$ cat src/rtl/filter_input_sequencer.sv
// Sample sequencer in front of a FIR filter: emits an impulse or a buffered
// sample stream on each sample strobe, then flushes the filter taps with zeros.
module filter_input_sequencer #(
  parameter int                 DEPTH     = 4,
  parameter int                 FLUSH_LEN = 64,
  parameter logic signed [17:0] IMP_VAL   = 18'sd131071
) (
  input  logic               sys_clk,
  input  logic               reset,
  input  logic               sam_clk_en,
  input  logic               start,
  input  logic               mode_sel,
  input  logic               stop,
  input  logic signed [17:0] src_data,
  input  logic               src_valid,
  output logic               src_ready,
  output logic signed [17:0] x_in,
  output logic               x_valid,
  output logic               busy,
  output logic [7:0]         underflow_cnt
);

  localparam int AW = (DEPTH > 1) ? $clog2(DEPTH) : 1;
  localparam int FW = $clog2(FLUSH_LEN + 1);
  localparam logic [AW:0]   FULL_CNT  = (AW + 1)'(DEPTH);
  localparam logic [FW-1:0] FLUSH_END = FW'(FLUSH_LEN);

  typedef enum logic [1:0] {
    ST_IDLE    = 2'd0,
    ST_IMPULSE = 2'd1,
    ST_STREAM  = 2'd2,
    ST_FLUSH   = 2'd3
  } state_t;

  state_t             state_r, state_s;
  logic signed [17:0] fifo_mem_r [DEPTH];
  logic [AW-1:0]      wr_ptr_r, wr_ptr_s;
  logic [AW-1:0]      rd_ptr_r, rd_ptr_s;
  logic [AW:0]        count_r, count_s;
  logic               stop_pending_r, stop_pending_s;
  logic [FW-1:0]      flush_cnt_r, flush_cnt_s, flush_inc_s;
  logic signed [17:0] x_in_r, x_in_s;
  logic               x_valid_r, x_valid_s;
  logic               src_ready_r, src_ready_s;
  logic               busy_r, busy_s;
  logic [7:0]         underflow_cnt_r, underflow_cnt_s;
  logic               push_s, pop_s, fifo_empty_s;

  assign push_s       = src_valid && src_ready_r;
  assign fifo_empty_s = (count_r == {(AW + 1){1'b0}});
  assign flush_inc_s  = flush_cnt_r + FW'(1);

  // Next state, output sample, flush and underflow bookkeeping
  always_comb begin
    state_s         = state_r;
    stop_pending_s  = stop_pending_r;
    flush_cnt_s     = flush_cnt_r;
    x_in_s          = x_in_r;
    x_valid_s       = 1'b0;
    underflow_cnt_s = underflow_cnt_r;
    pop_s           = 1'b0;
    case (state_r)
      ST_IDLE: begin
        x_in_s = 18'sd0;
        if (start) begin
          state_s         = mode_sel ? ST_IMPULSE : ST_STREAM;
          underflow_cnt_s = 8'd0;
        end else begin
          state_s = ST_IDLE;
        end
      end
      ST_IMPULSE: begin
        if (sam_clk_en) begin
          x_in_s      = IMP_VAL;
          x_valid_s   = 1'b1;
          flush_cnt_s = {FW{1'b0}};
          state_s     = ST_FLUSH;
        end else begin
          state_s = ST_IMPULSE;
        end
      end
      ST_STREAM: begin
        if (stop) begin
          stop_pending_s = 1'b1;
        end else begin
          stop_pending_s = stop_pending_r;
        end
        if (sam_clk_en) begin
          x_valid_s = 1'b1;
          if (!fifo_empty_s) begin
            pop_s  = 1'b1;
            x_in_s = fifo_mem_r[rd_ptr_r];
          end else if (stop_pending_r) begin
            // This zero is the first of the flush sequence
            x_in_s      = 18'sd0;
            flush_cnt_s = FW'(1);
            state_s     = (FLUSH_LEN <= 1) ? ST_IDLE : ST_FLUSH;
          end else begin
            x_in_s = 18'sd0;
            if (underflow_cnt_r != 8'hFF) begin
              underflow_cnt_s = underflow_cnt_r + 8'd1;
            end else begin
              underflow_cnt_s = underflow_cnt_r;
            end
          end
        end else begin
          state_s = ST_STREAM;
        end
      end
      ST_FLUSH: begin
        if (sam_clk_en) begin
          x_in_s      = 18'sd0;
          x_valid_s   = 1'b1;
          flush_cnt_s = flush_inc_s;
          if (flush_inc_s >= FLUSH_END) begin
            state_s = ST_IDLE;
          end else begin
            state_s = ST_FLUSH;
          end
        end else begin
          state_s = ST_FLUSH;
        end
      end
      default: begin
        state_s = ST_IDLE;
        x_in_s  = 18'sd0;
      end
    endcase
    if (state_s == ST_IDLE) begin
      stop_pending_s = 1'b0;
      flush_cnt_s    = {FW{1'b0}};
    end else begin
      stop_pending_s = stop_pending_s;
    end
  end

  // FIFO pointer/occupancy update; no bypass, so an empty pop never sees the pushed word
  always_comb begin
    wr_ptr_s = wr_ptr_r;
    rd_ptr_s = rd_ptr_r;
    count_s  = count_r;
    if (state_s == ST_IDLE) begin
      wr_ptr_s = {AW{1'b0}};
      rd_ptr_s = {AW{1'b0}};
      count_s  = {(AW + 1){1'b0}};
    end else begin
      if (push_s) begin
        wr_ptr_s = wr_ptr_r + AW'(1);
      end else begin
        wr_ptr_s = wr_ptr_r;
      end
      if (pop_s) begin
        rd_ptr_s = rd_ptr_r + AW'(1);
      end else begin
        rd_ptr_s = rd_ptr_r;
      end
      case ({push_s, pop_s})
        2'b10:   count_s = count_r + (AW + 1)'(1);
        2'b01:   count_s = count_r - (AW + 1)'(1);
        default: count_s = count_r;
      endcase
    end
  end

  // Registered handshake and status derived from the next state
  always_comb begin
    src_ready_s = (state_s == ST_STREAM) && (count_s < FULL_CNT) && !stop_pending_s;
    busy_s      = (state_s != ST_IDLE);
  end

  // State, control and output registers
  always_ff @(posedge sys_clk or negedge reset) begin
    if (!reset) begin
      state_r         <= ST_IDLE;
      wr_ptr_r        <= {AW{1'b0}};
      rd_ptr_r        <= {AW{1'b0}};
      count_r         <= {(AW + 1){1'b0}};
      stop_pending_r  <= 1'b0;
      flush_cnt_r     <= {FW{1'b0}};
      x_in_r          <= 18'sd0;
      x_valid_r       <= 1'b0;
      src_ready_r     <= 1'b0;
      busy_r          <= 1'b0;
      underflow_cnt_r <= 8'd0;
    end else begin
      state_r         <= state_s;
      wr_ptr_r        <= wr_ptr_s;
      rd_ptr_r        <= rd_ptr_s;
      count_r         <= count_s;
      stop_pending_r  <= stop_pending_s;
      flush_cnt_r     <= flush_cnt_s;
      x_in_r          <= x_in_s;
      x_valid_r       <= x_valid_s;
      src_ready_r     <= src_ready_s;
      busy_r          <= busy_s;
      underflow_cnt_r <= underflow_cnt_s;
    end
  end

  // Sample storage
  always_ff @(posedge sys_clk or negedge reset) begin
    if (!reset) begin
      for (int i = 0; i < DEPTH; i++) begin
        fifo_mem_r[i] <= 18'sd0;
      end
    end else if (push_s) begin
      fifo_mem_r[wr_ptr_r] <= src_data;
    end
  end

  assign src_ready     = src_ready_r;
  assign x_in          = x_in_r;
  assign x_valid       = x_valid_r;
  assign busy          = busy_r;
  assign underflow_cnt = underflow_cnt_r;

endmodule

$ cat config.mk
export PLATFORM = ihp-sg13g2
export DESIGN_NAME = filter_input_sequencer
export DESIGN_NICKNAME = d
export VERILOG_FILES = /design/src/rtl/filter_input_sequencer.sv
export SDC_FILE = /design/constraint.sdc
export NUM_CORES = 1
export LEC_CHECK = 0
export BUFFER_PORTS_ARGS = -buffer_cell sg13g2_buf_4
export CAP_MARGIN = 25
export CORE_ASPECT_RATIO = 2
export CORE_MARGIN = 22
export CORE_UTILIZATION = 63
export CTS_BUF_LIST = sg13g2_buf_16
export CTS_CLUSTER_DIAMETER = 50
export DETAILED_ROUTE_END_ITERATION = 12
export PLACE_DENSITY = 0.87
export SLEW_MARGIN = 15
export SYNTH_ARGS = -nofsm -noshare
export SYNTH_HDL_FRONTEND = slang
export SYNTH_SLANG_ARGS = --single-unit
$ cat constraint.sdc
create_clock -name sys_clk -period 3.02 [get_ports sys_clk]
set_input_delay 0.302 -clock sys_clk [delete_from_list [all_inputs] [get_ports sys_clk]]
set_output_delay 0.302 -clock sys_clk [all_outputs]
set_load 0.05 [all_outputs]
==> reports/results.ini, run 1 <==
[grt]
antenna_found_initial = 0
grt_pass1_wl_um = 31600
grt_pass1_vias = 4096
grt_remaining_overflow = 0
grt.total_usage = 0.0975
grt_max_degree = 17

[floorplanning]
start_util = 0.640
tapCellCount = 0
num_rows = 47
core_mm2 = 0.0159
ios = 54
die-area_mm2 = 0.0300
die_h_um = 224
die_w_um = 134

[yosys]
syn_inst = 450
syn_area_mm2 = 0.0102
yosysUniqueCellTypes = 38
ys_seq_area_frac = 0.567
synth_compound_area_frac = 0.0693
synth.avg_cell_area_um2 = 22.7
synth-seq-cells = 118
synth_warnings = 1
synth_mux_area_frac = 0.201
syn-num-nets = 475
synth-simple-area-share = 0.0978
synth_comb_area_leader = multiplexers
synth_xor_area_frac = 0.00996

[setup_path]
crit_chain = buf_1 > nor2_1 > nor2_1 > buf_1 > buf_1 > buf_1 > nand2_1 > o21ai_1
crit_fanout = 8
crit_path_top_delay_cell = dfrbpq_1
worstPathArrival_ns = 1.77
crit_buf_inv = 4
crit_path_frequent_cell = buf_1
reg2reg_slack_ns = 1.40
criticalPathCategory = register to register
cp-start-kind = register
cp.required_ns = 3.17
cp_top_family = buffers and inverters
critPathMaxStageDelay_ns = 0.27
crit_path_end_kind = register

[detailed_routing]
wl_metal3_um = 7530
ant_nets = 0
firstDrtPassIters = 4
avgViaCountPerCell = 7.29
detail_route.wl_per_cell_um = 36.4
num_vias = 4170
drc = 0
drt_iter0_markers = 308
wl_metal2_um = 12000
wl_metal4_um = 1300
routed_wl_um = 20800

[timing]
fin_crit_ns = 1.62
setup_violations = 0
worst_pin_slew_ns = 0.488
max_freq_ghz = 0.617
tns_ns = 0
drv_fanout = 1
fin_skew_ns = 0.0112
report.final.slew_viol_count = 0
slew_headroom = 0.805
post-route-period-util = 0.536
hold_violations = 0
rsz0062_at_grt = false

[clocking]
clkTransAtPathRegs_ns = 0.02
clk_path_buf_depth = 3
ctsHoldBuffers = 0
htreeDepth = 5
post_cts_resized = 0
clock_latency_ns = 0.29
cts_setup_buffers = 0
cts-root-buf = buf_16
cts_buffers = 49
cts_sinks = 118
cts_tree = done

[min_path]
worstHoldPathType = input pin to register

[cells_and_area]
finalInstanceArea_mm2 = 0.0131
areaGrowthSynthToFinish_pct = 28.3
final_common_cell = dfrbpq_1
finish.utilization = 0.821
fin_nets = 589
antenna_cells = 0
fillers = 449
final_cell_mix = dfrbpq_1 (118), mux2_1 (75), buf_4 (53)
layout-drive-gt1-share = 0.205

[run_status]
outcome = finished with violations
violations = fanout limit

[pwr]
irDropWorstVdd_uv = 4940
power.leakage_uw = 0.331
power.density_mw_per_mm2 = 576

[job]
drv_cap = 0

[placed_design]
portBuffers = 53
dpl_cell_area_mm2 = 0.0108
dp_hpwl_um = 13100
globalplace.congestion = 0.510

[state kept, by name (all words and copies together) (netlist names), 2 cells and up]
signal / count
count_r: 3
underflow_cnt: 8
flush_cnt_r: 7
state_r: 2
rd_ptr_r: 2
wr_ptr_r: 2
fifo_mem_r: 72
x_in: 18
[metrics by stage]
step	power [uW]	cells	hold WS [ns]	setup slack, ns
global placement	4290	513	0.277	1.53
detailed placement	4340	513	0.280	1.47
floorplan	4000	450	0.296	1.76
CTS	7540	572	0.199	1.40
global route	7750	572	0.181	1.28
finish	7540	572	0.220	1.40
[cell type report]
cell class / count / area (um^2) / share of cell area
clock buffer: 49 / 2220 / 0.170
clock inverter: 10 / 54.4 / 0.00416
inverter: 15 / 83.5 / 0.00637
multi-input combinational: 282 / 3850 / 0.294
sequential: 118 / 5780 / 0.442
timing repair buffer: 98 / 1100 / 0.0838
[worst paths after layout]
check | startpoint | to | depth (start not counted)
setup reg to reg | state_r[1] | x_in[10] | 8
min in group asynchronous | reset | fifo_mem_r[48] | 1
max in group asynchronous | reset | x_in[4] | 5
hold / removal | src_data[10] | fifo_mem_r[10] | 2
setup / recovery | state_r[1] | x_in[10] | 8
hold reg to reg | x_in[1] | x_in[1] | 2
[report_power, final]
group	switching, uW	total, uW	internal, uW
logic	732	1410	674
clock network	778	3130	2350
registers	240	3000	2760
[worst register-to-register path, delay by kind of cell (launching register included)]
kind                   cells  stage delay [ns]
flip-flops                 1             0.27
buffers and inverters      4             0.75
AND/OR/NAND/NOR            3             0.42
AO/OA/AOI/OAI              1             0.05
[cells in the mapped netlist]
| master | count | area share |
|---|---|---|
| a21oi_2 | 1 | 0.0014 |
| nand3b_1 | 2 | 0.0025 |
| inv_2 | 1 | 0.00071 |
| nor2b_2 | 2 | 0.0025 |
| xor2_1 | 3 | 0.0043 |
| nor4_2 | 3 | 0.0064 |
| nor2b_1 | 3 | 0.0027 |
| and2_1 | 8 | 0.0071 |
| or3_2 | 1 | 0.0014 |
| a22oi_1 | 4 | 0.0043 |
| and3_1 | 4 | 0.0050 |
| a21o_1 | 1 | 0.0012 |
| buf_8 | 8 | 0.018 |
| a221oi_1 | 1 | 0.0014 |
| buf_1 | 7 | 0.0050 |
| nand4_1 | 4 | 0.0043 |
| a21oi_1 | 25 | 0.022 |
| nor2_1 | 17 | 0.012 |
| nor4_1 | 2 | 0.0021 |
| mux2_1 | 75 | 0.13 |
| a21o_2 | 1 | 0.0014 |
| o21ai_1 | 42 | 0.037 |
| mux4_1 | 18 | 0.067 |
| and3_2 | 2 | 0.0025 |
| dfrbpq_1 | 118 | 0.57 |
| nor2_2 | 1 | 0.0011 |
| buf_2 | 14 | 0.012 |
| nand2b_1 | 4 | 0.0036 |
| and4_1 | 2 | 0.0028 |
| xnor2_1 | 4 | 0.0057 |
| nand2_1 | 30 | 0.021 |
| buf_16 | 1 | 0.0044 |
| nand3_1 | 10 | 0.0089 |
| nor3_1 | 10 | 0.0089 |
| nand2_2 | 1 | 0.0011 |
| buf_4 | 5 | 0.0071 |
| nor3_2 | 1 | 0.0016 |
| inv_1 | 14 | 0.0075 |
[layer usage]
layer | vias to the layer above | GRT usage | share of wire
Metal1 | 1955 | - | -
Metal2 | 2037 | 0.286 | 0.58
Metal3 | 178 | 0.120 | 0.36
Metal4 | 0 | 0.00494 | 0.063
Metal5 | - | 0 | 0
[logic make-up after synthesis]
family / Yosys count
buf+inv: 50
simple gates: 107
mux: 93
xor+xnor: 7
flops: 118
compound gates: 75
Power figures use the tool's default switching activity.
==> inputs of run 2 (changes only) <==
- CORE_UTILIZATION: 63 -> 59
- PLACE_DENSITY: 0.87 -> 0.82
- clock period: 3.02 -> 1.5 ns (I/O delays scaled with it)
==> reports/results.ini, run 2 (synthesis gave the netlist of run 1 again) <==
[min_path]
whs_path_depth = 2
worstHoldPathType = input pin to register
hold_path_end = fifo_mem_r[19]
hold_start = src_data[1]

[detailed_routing]
ant_nets = 0
firstDrtPassIters = 5
drc = 0
avgViaCountPerCell = 7.31
num_vias = 4261
detail_route.wl_per_cell_um = 36.4
routed_wl_um = 21200
drt_iter0_markers = 273

[setup_path]
crit_fanout = 8
cp-start-kind = register
worstPathArrival_ns = 1.50
r2r-start = src_ready
r2r_end = fifo_mem_r[67]
rr_worst_depth = 4
criticalPathCategory = register to register
crit_path_end_kind = register
reg2reg_slack_ns = 0.17
cp.required_ns = 1.66

[placed_design]
dpl_cell_area_mm2 = 0.0110
portBuffers = 53
globalplace.congestion = 0.515
dp_hpwl_um = 13700

[cells_and_area]
final_common_cell = dfrbpq_1
fin_nets = 600
regMostFlops = fifo_mem_r
finalInstanceArea_mm2 = 0.0133
largest_register_ffs = 72
antenna_cells = 0
layout-drive-gt1-share = 0.220
fillers = 591
final_cell_mix = dfrbpq_1 (118), mux2_1 (75), buf_4 (56)
areaGrowthSynthToFinish_pct = 30.0

[job]
drv_cap = 0

[clocking]
cts_sinks = 118
clkTransAtPathRegs_ns = 0.02
clock_latency_ns = 0.29
cts-root-buf = buf_16
ctsHoldBuffers = 0
htreeDepth = 5
cts_tree = done
clk_path_buf_depth = 3
post_cts_resized = 0
cts_setup_buffers = 0
cts_buffers = 49

[floorplanning]
ios = 54
core_mm2 = 0.0172
die_h_um = 230
die-area_mm2 = 0.0315
num_rows = 49
die_w_um = 137
tapCellCount = 0
start_util = 0.595

[grt]
grt_pass1_wl_um = 32600
grt_remaining_overflow = 0
antenna_found_initial = 0
grt_pass1_vias = 4193
grt_max_degree = 17
grt.total_usage = 0.0961

[timing]
report.final.slew_viol_count = 0
fin_crit_ns = 1.33
drv_fanout = 1
tns_ns = 0
rsz0062_at_grt = false
hold_violations = 0
setup_violations = 0
post-route-period-util = 0.889
max_freq_ghz = 0.750
fin_skew_ns = 0.00587
slew_headroom = 0.818
worst_pin_slew_ns = 0.457

[pwr]
power.leakage_uw = 0.386
irDropWorstVdd_uv = 7070
power.density_mw_per_mm2 = 1150

[run_status]
outcome = finished with violations
violations = fanout limit

-- run 2: cell count changes in the layout (fill, tap and decap cells not counted), sizes merged --
| cell | change |
|---|---|
| buf | +11 |
-- run 2: worst max-delay path, stage by stage, from the launching register on --
cell	delay [ns]
dfrbpq_1	0.21
nand2_1	0.15
nor3_1	0.40
buf_4	0.28
mux2_1	0.18
-- run 2: report_power, final --
group	switching [uW]	internal, uW	total (uW)
Combinational	1480	1410	2890
Sequential	476	5560	6030
Clock	1560	4740	6300
-- run 2: layer usage --
metal	global-route usage	vias up	routed length (um)
Metal1	-	1993	-
Metal2	0.287	2056	12100
Metal3	0.118	212	7790
Metal4	0.00519	0	1360
Metal5	0	-	0
-- run 2: stage by stage --
stage,hold WS (ns),utilization,power [uW],setup WS [ns],instances
finish,0.0674,0.773,15200,0.166,583
global route,0.0286,0.773,15700,0.0587,583
global placement,0.276,0.640,8700,0.280,524
CTS,0.0434,0.773,15200,0.145,583
detailed placement,0.281,0.640,8810,0.213,524
floorplan,0.247,-,8050,0.240,450
-- run 2: layout make-up --
class,count,area (um^2),share of cell area
multi-input cells,282,3850,0.290
clock inverters,10,54.4,0.00410
clock buffers,49,2220,0.168
flip-flops and latches,118,5780,0.436
repair buffers,109,1270,0.0959
inverters,15,83.5,0.00629
-- run 2: worst max-delay path by stage --
| stage | from | to | depth (start not counted) |
|---|---|---|---|
| floorplan | underflow_cnt[0] | underflow_cnt[0] | 6 |
| global placement | src_valid | fifo_mem_r[23] | 6 |
| detailed placement | count_r[0] | flush_cnt_r[5] | 5 |
| CTS | src_ready | fifo_mem_r[60] | 4 |
| global route | state_r[0] | flush_cnt_r[5] | 6 |
| finish | src_ready | fifo_mem_r[67] | 4 |
==> inputs of run 3 (changes only) <==
==> constraint.sdc (replaced) <==
create_clock -name sys_clk -period 1.5 [get_ports sys_clk]
set_input_delay 0.075 -clock sys_clk [delete_from_list [all_inputs] [get_ports sys_clk]]
set_output_delay 0.075 -clock sys_clk [all_outputs]
set_load 0.05 [all_outputs]
==> reports/results.ini, run 3 (synthesis gave the netlist of run 1 again) <==
[placed_design]
dp_hpwl_um = 14100
portBuffers = 53
globalplace.congestion = 0.518

[pwr]
power.leakage_uw = 0.375
switching_power_uw = 3480
p_comb_frac = 0.193
power_uw = 15200
power_frac_seq = 0.397
irDropWorstVdd_uv = 6620
power.density_mw_per_mm2 = 1120
p_int_uw = 11700
swShare = 0.229
power.share.clock = 0.411

[cells_and_area]
register_area_mm2 = 0.00578
final_common_cell = dfrbpq_1
final_cell_mix = dfrbpq_1 (118), mux2_1 (75), buf_4 (57)
antenna_cells = 0
multi_input_comb_area_mm2 = 0.00385
fillers = 571
regMostFlops = fifo_mem_r
areaGrowthSynthToFinish_pct = 32.8
largest_register_ffs = 72
layout-drive-gt1-share = 0.216
fin_nets = 619

[grt]
grt_pass1_vias = 4272
grt_pass1_wl_um = 32600
grt_max_degree = 17
grt.total_usage = 0.0957
antenna_found_initial = 0
grt_remaining_overflow = 0

[timing]
report.final.slew_viol_count = 0
setup_violations = 0
drv_fanout = 1
hold_violations = 0
fin_skew_ns = 0.00900
slew_headroom = 0.830
tns_ns = 0
fin_crit_ns = 1.37
max_freq_ghz = 0.730
worst_pin_slew_ns = 0.425
post-route-period-util = 0.913
rsz0062_at_grt = false

[floorplanning]
start_util = 0.595
tapCellCount = 0
ios = 54
core_mm2 = 0.0172
die_h_um = 230
die-area_mm2 = 0.0315
num_rows = 49
die_w_um = 137

[setup_path]
cp-start-kind = register
cp.required_ns = 1.66
crit_fanout = 8
crit_path_end_kind = register
criticalPathCategory = register to register
worstPathArrival_ns = 1.53

[detailed_routing]
drt_iter0_markers = 321
num_vias = 4249
routed_wl_um = 21200
detail_route.wl_per_cell_um = 35.2
avgViaCountPerCell = 7.06
drc = 0
firstDrtPassIters = 4
ant_nets = 0

[min_path]
worstHoldPathType = input pin to register

[clocking]
htreeDepth = 5
clock_latency_ns = 0.28
cts-root-buf = buf_16
cts_sinks = 118
clk_path_buf_depth = 3
cts_buffers = 49
cts_tree = done
clkTransAtPathRegs_ns = 0.02
post_cts_resized = 0

[run_status]
outcome = finished with violations
violations = fanout limit

[job]
drv_cap = 0

run 3: layout make-up:
cell class                      count  share of cell area
Sequential cell                   118               0.427
Multi-Input combinational cell    282               0.284
Clock buffer                       49               0.164
Timing Repair Buffer              128               0.115
Inverter                           15             0.00616
Clock inverter                     10             0.00402
run 3: worst paths after layout:
check / from / to / slack, ns / depth (start not counted)
max: state_r[1] / src_ready / 0.13 / 6
min: src_data[17] / fifo_mem_r[17] / 0.008 / 2
max reg2reg: state_r[1] / src_ready / 0.13 / 6
min reg2reg: x_in[6] / x_in[6] / 0.29 / 2
max in group asynchronous: reset / x_valid / 0.59 / 4
min in group asynchronous: reset / fifo_mem_r[18] / 0.37 / 2
run 3: worst max-delay path: stages (launching register included):
cell	delay [ns]
dfrbpq_1	0.22
buf_2	0.15
nand3b_1	0.23
nand3_1	0.14
mux2_1	0.20
o21ai_1	0.11
and3_1	0.19
run 3: what timing repair did:
item                      CTS  global route
setup buffers               0             0
hold buffers               18             0
hold endpoints to repair   59             0
run 3: power groups by stage:
stage               combinational, uW  sequential (uW)  clock (uW)
global placement                 2720             5970           0
global route                     3120             6100        6410
finish                           2930             6030        6240
CTS                              2920             6020        6240
detailed placement               2800             6020           0
floorplan                        1840             6220           0
run 3: metrics by stage:
step | hold WS [ns] | utilization | area [um^2] | cells | setup WS [ns]
global route | 0.00892 | 0.790 | 13500 | 602 | 0.0411
global placement | 0.278 | 0.640 | 11000 | 525 | 0.257
detailed placement | 0.282 | 0.640 | 11000 | 525 | 0.208
CTS | 0.00447 | 0.790 | 13500 | 602 | 0.136
floorplan | 0.172 | - | 10200 | 450 | 0.240
finish | 0.00828 | 0.790 | 13500 | 602 | 0.130
run 3: metal layers:
metal   wire length, um  global-route usage  up-vias  part of all wire
Metal1                -                   -     2033                 -
Metal2            12300               0.285     2040              0.58
Metal3             7420               0.113      174              0.35
Metal4             1490              0.0127        2             0.070
Metal5               15                   0        -           0.00071
